### src/rtl/alarm_bank_ctrl.sv
// alarm_bank_ctrl
// Multi-entry alarm controller: two-switch editor for NUM_ALM alarm entries,
// once-per-minute comparison against the current time, and a ring/snooze
// sequencer with a limited snooze count and an unanswered-ring timeout.
// Every output is a decode of registered state, so there is no combinational
// path from the switch inputs to the display/buzzer side.
module alarm_bank_ctrl #(
    parameter int NUM_ALM          = 2,
    parameter int IDXW             = (NUM_ALM > 1) ? $clog2(NUM_ALM) : 1,
    parameter int SNOOZE_MIN       = 5,
    parameter int MAX_SNOOZE       = 3,
    parameter int RING_TIMEOUT_MIN = 2
) (
    input  logic               CLK,
    input  logic               RST,
    input  logic               SW_F1,
    input  logic               SW_F2,
    input  logic               MIN_TICK,
    input  logic [4:0]         CUR_HOUR,
    input  logic [5:0]         CUR_MIN,
    output logic               ALM_SEL_MODE,
    output logic               ALM_ONOFF,
    output logic               ALM_HOUR,
    output logic               ALM_MIN,
    output logic [IDXW-1:0]    ALM_IDX,
    output logic               ALM_DISP_EN,
    output logic [4:0]         ALM_DISP_HOUR,
    output logic [5:0]         ALM_DISP_MIN,
    output logic [NUM_ALM-1:0] ALM_EN,
    output logic               ALM_RING,
    output logic               ALM_SNOOZING,
    output logic [IDXW-1:0]    RING_IDX
);

    localparam logic [2:0] ST_IDLE   = 3'd0;
    localparam logic [2:0] ST_SEL    = 3'd1;
    localparam logic [2:0] ST_ONOFF  = 3'd2;
    localparam logic [2:0] ST_HOUR   = 3'd3;
    localparam logic [2:0] ST_MIN    = 3'd4;
    localparam logic [2:0] ST_RING   = 3'd5;
    localparam logic [2:0] ST_SNOOZE = 3'd6;

    // Snooze counter must hold MAX_SNOOZE itself.
    localparam int SCW = (MAX_SNOOZE > 0) ? $clog2(MAX_SNOOZE + 1) : 1;

    localparam logic [IDXW-1:0] LAST_IDX = IDXW'(NUM_ALM - 1);

    logic [2:0]         state;
    logic [IDXW-1:0]    alm_idx;
    logic [IDXW-1:0]    ring_idx;
    logic               pending;
    logic [SCW-1:0]     snooze_cnt;
    logic [3:0]         snooze_tmr;
    logic [3:0]         ring_tmr;

    logic [NUM_ALM-1:0] en_q;
    logic [4:0]         hour_q [NUM_ALM];
    logic [5:0]         min_q  [NUM_ALM];

    logic               hit;
    logic [IDXW-1:0]    hit_idx;
    logic               f2_only;
    logic               in_edit;

    // F1 has priority, so F2 only acts when it arrives alone.
    assign f2_only = SW_F2 & ~SW_F1;
    assign in_edit = (state == ST_SEL) || (state == ST_ONOFF) ||
                     (state == ST_HOUR) || (state == ST_MIN);

    // Minute match: scan high to low so the lowest matching index is left last.
    always_comb begin
        // NOTE: defaults first so every path assigns hit/hit_idx and no latch is inferred.
        hit     = 1'b0;
        hit_idx = '0;
        for (int i = NUM_ALM - 1; i >= 0; i--) begin
            if (MIN_TICK && en_q[i] && (hour_q[i] == CUR_HOUR) && (min_q[i] == CUR_MIN)) begin
                hit     = 1'b1;
                hit_idx = IDXW'(i);
            end
        end
    end

    // Mode sequencer: edit path, pending capture, ring/snooze/timeout handling.
    always_ff @(posedge CLK or negedge RST) begin
        if (!RST) begin
            state      <= ST_IDLE;
            alm_idx    <= '0;
            ring_idx   <= '0;
            pending    <= 1'b0;
            snooze_cnt <= '0;
            snooze_tmr <= '0;
            ring_tmr   <= '0;
        end else begin
            // NOTE: non-blocking assignments throughout, so every branch reads pre-edge values.
            case (state)
                ST_IDLE: begin
                    if (hit) begin
                        state      <= ST_RING;
                        ring_idx   <= hit_idx;
                        snooze_cnt <= '0;
                        ring_tmr   <= '0;
                    end else if (SW_F1) begin
                        state <= ST_SEL;
                    end
                end
                ST_SEL: begin
                    if (SW_F1) begin
                        state <= ST_ONOFF;
                    end else if (SW_F2) begin
                        alm_idx <= (alm_idx == LAST_IDX) ? '0 : alm_idx + IDXW'(1);
                    end
                end
                ST_ONOFF: begin
                    if (SW_F1) state <= ST_HOUR;
                end
                ST_HOUR: begin
                    if (SW_F1) state <= ST_MIN;
                end
                ST_MIN: begin
                    if (SW_F1) begin
                        // A match seen while editing rings as soon as editing ends.
                        if (pending || hit) begin
                            state      <= ST_RING;
                            pending    <= 1'b0;
                            snooze_cnt <= '0;
                            ring_tmr   <= '0;
                        end else begin
                            state <= ST_IDLE;
                        end
                    end
                end
                ST_RING: begin
                    if (SW_F1) begin
                        state <= ST_IDLE;
                    end else if (SW_F2) begin
                        if (snooze_cnt < SCW'(MAX_SNOOZE)) begin
                            state      <= ST_SNOOZE;
                            snooze_tmr <= 4'(SNOOZE_MIN);
                            snooze_cnt <= snooze_cnt + SCW'(1);
                        end else begin
                            state <= ST_IDLE;
                        end
                    end else if (MIN_TICK) begin
                        if (ring_tmr == 4'(RING_TIMEOUT_MIN - 1)) state <= ST_IDLE;
                        ring_tmr <= ring_tmr + 4'd1;
                    end
                end
                ST_SNOOZE: begin
                    if (SW_F1) begin
                        state <= ST_IDLE;
                    end else if (MIN_TICK) begin
                        if (snooze_tmr == 4'd1) begin
                            state    <= ST_RING;
                            ring_tmr <= '0;
                        end
                        snooze_tmr <= snooze_tmr - 4'd1;
                    end
                end
                default: state <= ST_IDLE;
            endcase

            // Match during editing is remembered; the F1 that leaves MIN consumes it above.
            if (in_edit && hit) begin
                ring_idx <= hit_idx;
                if (!((state == ST_MIN) && SW_F1)) pending <= 1'b1;
            end
        end
    end

    // Alarm entry storage, edited by F2 in the ONOFF/HOUR/MIN states.
    always_ff @(posedge CLK or negedge RST) begin
        if (!RST) begin
            // NOTE: the entry array is reset because a cleared alarm bank is visible behaviour.
            en_q <= '0;
            for (int i = 0; i < NUM_ALM; i++) begin
                hour_q[i] <= '0;
                min_q[i]  <= '0;
            end
        end else if (f2_only) begin
            case (state)
                ST_ONOFF: en_q[alm_idx] <= ~en_q[alm_idx];
                ST_HOUR:  hour_q[alm_idx] <= (hour_q[alm_idx] == 5'd23) ? 5'd0
                                                                        : hour_q[alm_idx] + 5'd1;
                ST_MIN:   min_q[alm_idx]  <= (min_q[alm_idx] == 6'd59) ? 6'd0
                                                                       : min_q[alm_idx] + 6'd1;
                default:  ;
            endcase
        end
    end

    assign ALM_SEL_MODE  = (state == ST_SEL);
    assign ALM_ONOFF     = (state == ST_ONOFF);
    assign ALM_HOUR      = (state == ST_HOUR);
    assign ALM_MIN       = (state == ST_MIN);
    assign ALM_RING      = (state == ST_RING);
    assign ALM_SNOOZING  = (state == ST_SNOOZE);
    assign ALM_IDX       = alm_idx;
    assign RING_IDX      = ring_idx;
    assign ALM_EN        = en_q;
    assign ALM_DISP_EN   = en_q[alm_idx];
    assign ALM_DISP_HOUR = hour_q[alm_idx];
    assign ALM_DISP_MIN  = min_q[alm_idx];

endmodule

### config.mk
export PLATFORM = asap7
export DESIGN_NAME = alarm_bank_ctrl
export DESIGN_NICKNAME = d
export VERILOG_FILES = /design/src/rtl/alarm_bank_ctrl.sv
export SDC_FILE = /design/constraint.sdc
export NUM_CORES = 1
export LEC_CHECK = 0
export ABC_AREA = 1
export BUFFER_PORTS_ARGS = -buffer_cell BUFx2_ASAP7_75t_R
export CAP_MARGIN = 10
export CORE_MARGIN = 1
export CORE_UTILIZATION = 60
export CORNER = TC
export CTS_CLUSTER_DIAMETER = 25
export DETAILED_ROUTE_END_ITERATION = 10
export GPL_TIMING_DRIVEN = 0
export PLACE_DENSITY = 0.87
export SLEW_MARGIN = 20
export SYNTH_ARGS = -nofsm -noshare
export SYNTH_HDL_FRONTEND = slang
export SYNTH_SLANG_ARGS = --single-unit
### constraint.sdc
# times in ps, capacitances in fF
create_clock -name CLK -period 360 [get_ports CLK]
set_input_delay 36 -clock CLK [delete_from_list [all_inputs] [get_ports CLK]]
set_output_delay 36 -clock CLK [all_outputs]
set_load 1 [all_outputs]
==> results of run 1 <==
==> state kept, by name (all words and copies together), names as in the netlist <==
signal / count
state: 3
ALM_IDX: 1
snooze_tmr: 4
ring_tmr: 4
snooze_cnt: 2
pending: 1
min_q: 12
ALM_EN: 2
hour_q: 10
RING_IDX: 1
==> cells by family after synthesis <==
group	Yosys count	share of synthesized area, %
AO/OA/AOI/OAI	84	20.3
buffers and inverters	63	8.24
AND/OR/NAND/NOR	145	30.1
flip-flops	40	33.5
other	1	0.0966
XOR/XNOR	22	7.79
==> path summary, 6_finish.rpt <==
path | from | end | slack [ps] | cells after the start
max in group asynchronous | RST | hour_q[3]$_DFFE_PN0P_ | 310 | 1
setup reg to reg | state[0]$_DFFE_PN0P_ | snooze_tmr[2]$_DFFE_PN0P_ | 33 | 10
hold reg to reg | pending$_DFF_PN0_ | pending$_DFF_PN0_ | 57 | 1
setup / recovery | state[0]$_DFFE_PN0P_ | snooze_tmr[2]$_DFFE_PN0P_ | 33 | 10
min in group CLK | SW_F1 | pending$_DFF_PN0_ | 15 | 3
hold / removal | RST | ring_tmr[0]$_DFFE_PN0P_ | 5 | 1
==> cell usage in the layout, fill, tap and decap left out, drive strengths merged, types with 16 or more instances in the layout <==
cell,n
OAI21,24
BUF,59
AND3,16
AND2,32
NOR2,43
AOI21,22
AO21,25
DFFASRHQN,40
INV,48
NAND2,30
XOR2,18
TIEHI,40
==> layer usage <==
layer,up-vias,share of wire (%),GRT usage [%],wire (microns)
M4,30,8.0,2.13,64
M3,152,52,19.6,414
M7,-,0,0,0
M6,0,0,0,0
M2,1691,36,20.9,290
M5,0,3.9,2.51,31
M1,1248,-,-,-
==> report_power, final <==
group / leakage [nW] / switching [mW] / internal (mW) / total, mW
clock network: 0.716 / 0.0411 / 0.0285 / 0.0696
registers: 7.05 / 0.0525 / 0.188 / 0.241
logic: 31.0 / 0.309 / 0.273 / 0.582
total: 38.8 / 0.402 / 0.490 / 0.893
==> critical path, cell delays in order (launching register included) <==
cell and delay (ps):
DFFASRHQNx1 80, INVx1 29, AND3x2 28, BUFx12f 19
OA211x2 36, BUFx6f 21, AOI21x1 27, INVx2 14
NAND2x1 18, NAND2x1 14, NAND3x1 17
==> per-stage QoR <==
stage,cells,area (sq um),hold slack [ps]
3_3_place_gp,492,51.4,57.1
6_report,500,52.1,5.35
2_1_floorplan,394,47.0,14.8
5_1_grt,500,52.1,10.8
4_1_cts,500,52.1,11.2
3_5_place_dp,492,51.4,58.8
==> layout make-up <==
class	instances	area (sq um)
multi-input cells	251	26.3
fillers	416	20.2
flip-flops and latches	40	15.2
repair buffers	37	2.70
inverters	48	2.25
well taps	62	1.81
tie cells	40	1.75
plain buffers	15	1.49
clock buffers	7	0.642
==> flow_metrics.env, run 1 <==
export IMPL_grt_pass1_vias=3176
export IMPL_status="complete, no violations"
export IMPL_avgSynthCellArea_sq_um=0.128
export IMPL_seq_area_frac_synth_pct=33.5
export IMPL_worstSetupEndpointType="register"
export IMPL_dieWidth_microns=10.7
export IMPL_synth_top_area_share_pct=33.5
export IMPL_post_drt_wl_per_cell_microns=1.60
export IMPL_yosys_area_top_type="DFFASRHQNx1"
export IMPL_async_flop_share_pct=100
export IMPL_drc=0
export IMPL_start_util_pct=62.6
export IMPL_cts_buffer_depth=2
export IMPL_cts_resized_gates=0
export IMPL_yosys_top_cells_area="DFFASRHQNx1, NOR2x1, XOR2x2"
export IMPL_grt_total_usage_pct=9.30
export IMPL_ios=38
export IMPL_path_class="register to register"
export IMPL_ys_top_cells_by_count="NOR2x1, INVx1, DFFASRHQNx1, AND2x2, NAND2x1"
export IMPL_critical_path_peak_fanout=7
export IMPL_gp_congestion=0.579
export IMPL_clk_pin_slew_worst_paths_ps=36
export IMPL_finalHoldViolations=0
export IMPL_nNetsFinal=454
export IMPL_max_freq_ghz=3.06
export IMPL_dp_hpwl_microns=651
export IMPL_p_leak_nw=38.8
export IMPL_tightest_slew_ps=180
export IMPL_area_growth_pct=15.1
export IMPL_first_iter_violations=40
export IMPL_grt_overflow=0
export IMPL_cts_hold_fix_buffers=1
export IMPL_fin_ws_ps=33.2
export IMPL_min_path_type="input pin to asynchronous set/reset pin"
export IMPL_die_area_sq_um=114
export IMPL_htree_levels=2
export IMPL_drtPass1Iterations=3
export IMPL_cts_tree="done"
export IMPL_core_area_sq_um=72.3
export IMPL_drive_gt1_share_pct=32.6
export IMPL_yosysMostFrequentCell="NOR2x1"
export IMPL_clock_latency_ps=54
export IMPL_synth_distinct_cells=33
export IMPL_fin_skew_ps=5.65
export IMPL_cts_setup_buffers=0
export IMPL_yosys_warnings=1
export IMPL_relSlewSlack_pct=43.9
export IMPL_syn_inst=355
export IMPL_rsz0062_at_grt="no"
export IMPL_ir_drop_v=0.00460
export IMPL_drv_slew=0
export IMPL_period_share_pct=90.8
export IMPL_ant_nets=0
export IMPL_cts_sinks=40
export IMPL_insertedDiodeCount=0
export IMPL_portBuffers=36
export IMPL_grt_max_degree=41
export IMPL_worstPathArrival_ps=362
export IMPL_fin_total_pwr_mw=0.893
export IMPL_p_per_area_nw_per_um2=17100
export IMPL_final_util_pct=72.1
export IMPL_cap_violations=0
export IMPL_grt_pass1_wl_microns=1380
export IMPL_pre_cts_ws_ps=37.8
export IMPL_wl_microns=800
export IMPL_die_y_microns=10.7
export IMPL_period_minus_slack_ps=327
export IMPL_startpoint_type="register"
export IMPL_required_ps=395
export IMPL_syn_cell_area_sq_um=45.3
export IMPL_placementRows=31
export IMPL_root_buffer="BUFx2"
export IMPL_setup_tns_ps=0
export IMPL_synth_seq_cells=40
export IMPL_synth_flop_cell="DFFASRHQNx1"
export IMPL_cts_buffers=5
export IMPL_setup_viol=0
export IMPL_via_count=3121
export IMPL_viasPerCell=6.24
Power figures use the tool's default switching activity.
==> run 2: changes to the inputs <==
--- a/config.mk
+++ b/config.mk
@@ -8,13 +8,14 @@
 export ABC_AREA = 1
 export BUFFER_PORTS_ARGS = -buffer_cell BUFx2_ASAP7_75t_R
 export CAP_MARGIN = 10
-export CORE_MARGIN = 1
 export CORE_UTILIZATION = 60
 export CORNER = TC
 export CTS_CLUSTER_DIAMETER = 25
 export DETAILED_ROUTE_END_ITERATION = 10
 export GPL_TIMING_DRIVEN = 0
+export HOLD_SLACK_MARGIN = 5.0
 export PLACE_DENSITY = 0.87
+export RECOVER_POWER = 50
 export SLEW_MARGIN = 20
 export SYNTH_ARGS = -nofsm -noshare
 export SYNTH_HDL_FRONTEND = slang
==> flow_metrics.env, run 2 (synthesis results as in run 1) <==
export IMPL_combinationalPowerShare_pct=65.3
export IMPL_setup_tns_ps=0
export IMPL_drive_gt1_share_pct=32.2
export IMPL_critical_path_peak_fanout=10
export IMPL_p_sw_mw=0.402
export IMPL_start_util_pct=62.6
export IMPL_required_ps=396
export IMPL_nNetsFinal=454
export IMPL_seqPwrFrac_pct=26.9
export IMPL_layout_common_cells="BUFx2, INVx1, NOR2x1"
export IMPL_r2r_end="min_q[10]$_DFFE_PN0P_"
export IMPL_top_register="min_q"
export IMPL_drv_slew=0
export IMPL_post_drt_wl_per_cell_microns=1.60
export IMPL_pre_cts_ws_ps=37.8
export IMPL_finalHoldViolations=0
export IMPL_m4_length_microns=69
export IMPL_die_area_sq_um=114
export IMPL_root_buffer="BUFx2"
export IMPL_period_minus_slack_ps=328
export IMPL_startpoint_type="register"
export IMPL_fin_ws_ps=31.6
export IMPL_p_per_area_nw_per_um2=17100
export IMPL_status="complete, no violations"
export IMPL_fin_total_pwr_mw=0.891
export IMPL_cap_violations=0
export IMPL_placementRows=31
export IMPL_top_regs="min_q x12, hour_q x10"
export IMPL_largest_register_ffs=12
export IMPL_final_common_cell="BUFx2"
export IMPL_ant_nets=0
export IMPL_worstPathArrival_ps=364
export IMPL_worstSetupEndpointType="register"
export IMPL_timing_rr_start="ALM_IDX$_DFFE_PN0P_"
export IMPL_switching_share_pct=45.1
export IMPL_path_class="register to register"
export IMPL_wl_microns=802
export IMPL_fillerInstances=419
export IMPL_viasPerCell=6.37
export IMPL_share_clk_of_total_power_pct=7.8
export IMPL_htree_levels=2
export IMPL_rr_worst_depth=8
export IMPL_core_area_sq_um=72.3
export IMPL_ios=38
export IMPL_ir_drop_v=0.00459
export IMPL_max_freq_ghz=3.05
export IMPL_cts_tree="done"
export IMPL_p_leak_nw=38.7
export IMPL_cts_buffer_depth=2
export IMPL_clock_latency_ps=54
export IMPL_fin_skew_ps=5.76
export IMPL_grt_pass1_vias=3176
export IMPL_rsz0062_at_grt="no"
export IMPL_final_util_pct=72.0
export IMPL_drc=0
export IMPL_period_share_pct=91.2
export IMPL_dp_hpwl_microns=651
export IMPL_grt_total_usage_pct=9.30
export IMPL_drt_m2_wl_microns=287
export IMPL_portBuffers=36
export IMPL_gp_congestion=0.579
export IMPL_wl_m3_microns=414
export IMPL_die_y_microns=10.7
export IMPL_insertedDiodeCount=0
export IMPL_cts_buffers=5
export IMPL_min_path_type="input pin to asynchronous set/reset pin"
export IMPL_tightest_slew_ps=181
export IMPL_dieWidth_microns=10.7
export IMPL_cts_sinks=40
export IMPL_reg2reg_slack_ps=32
export IMPL_relSlewSlack_pct=43.5
export IMPL_clk_pin_slew_worst_paths_ps=36
export IMPL_grt_pass1_wl_microns=1380
export IMPL_drtPass1Iterations=3
export IMPL_internal_power_mw=0.489
export IMPL_grt_overflow=0
export IMPL_area_growth_pct=15.0
export IMPL_setup_viol=0
export IMPL_via_count=3183
export IMPL_first_iter_violations=41
export IMPL_grt_max_degree=41
## run 2: cell types whose count changed in the layout (fill, tap and decap cells not counted)
cell	delta
INVx1	+2
BUFx2	+1
INVx2	-2
BUFx3	-1
## run 2: routing by layer
layer	GRT usage (%)	vias up	share of wire, %
M5	2.51	0	3.9
M6	0	0	0
M4	2.13	32	8.6
M1	-	1249	-
M3	19.6	174	52
M2	20.9	1728	36
M7	0	-	0
## run 2: final cells by class
type | count | area (sq um) | share of cell area, %
buffer | 15 | 1.47 | 2.83
clock buffer | 7 | 0.642 | 1.23
inverter | 48 | 2.22 | 4.25
multi-input combinational | 251 | 26.3 | 50.6
sequential | 40 | 15.2 | 29.1
tap | 62 | 1.81 | 3.47
tie | 40 | 1.75 | 3.36
timing repair buffer | 37 | 2.70 | 5.18
## run 2: per-stage QoR
step	hold WS (ps)	cells	instance area [sq um]
5_1_grt	10.8	500	52.1
2_1_floorplan	14.8	394	47.0
4_1_cts	11.2	500	52.1
6_report	7.05	500	52.1
3_5_place_dp	58.8	492	51.4
3_3_place_gp	57.1	492	51.4
## run 2: worst max-delay path, cell delays in order, from the launching register on
cell	delay [ps]
DFFASRHQNx1	74
INVx1	23
BUFx2	40
AO21x1	35
NOR2x1	28
NAND2x1	33
NOR2x1	19
OR3x1	39
AOI21x1	16
## run 2: what timing repair did
action	CTS	global route
resized for setup	0	0
hold buffers	1	0
setup buffers	0	0
hold endpoints to repair	1	0
## run 2: how the worst max path moves through the flow
stage | startpoint | endpoint | slack, ps | depth (start not counted)
floorplan | state[0]$_DFFE_PN0P_ | snooze_tmr[2]$_DFFE_PN0P_ | 59 | 10
global placement | state[0]$_DFFE_PN0P_ | ring_tmr[3]$_DFFE_PN0P_ | 42 | 9
detailed placement | state[0]$_DFFE_PN0P_ | ring_tmr[3]$_DFFE_PN0P_ | 38 | 9
CTS | state[0]$_DFFE_PN0P_ | ring_tmr[3]$_DFFE_PN0P_ | 36 | 9
global route | ALM_IDX$_DFFE_PN0P_ | min_q[10]$_DFFE_PN0P_ | 16 | 8
finish | ALM_IDX$_DFFE_PN0P_ | min_q[10]$_DFFE_PN0P_ | 32 | 8
## run 2: power groups by stage
stage | sequential (mW) | clock [mW] | combinational (mW)
2_1_floorplan | 0.236 | 0 | 0.496
3_3_place_gp | 0.243 | 0 | 0.575
3_5_place_dp | 0.245 | 0 | 0.583
4_1_cts | 0.241 | 0.0708 | 0.585
5_1_grt | 0.244 | 0.0744 | 0.612
6_report | 0.240 | 0.0694 | 0.582
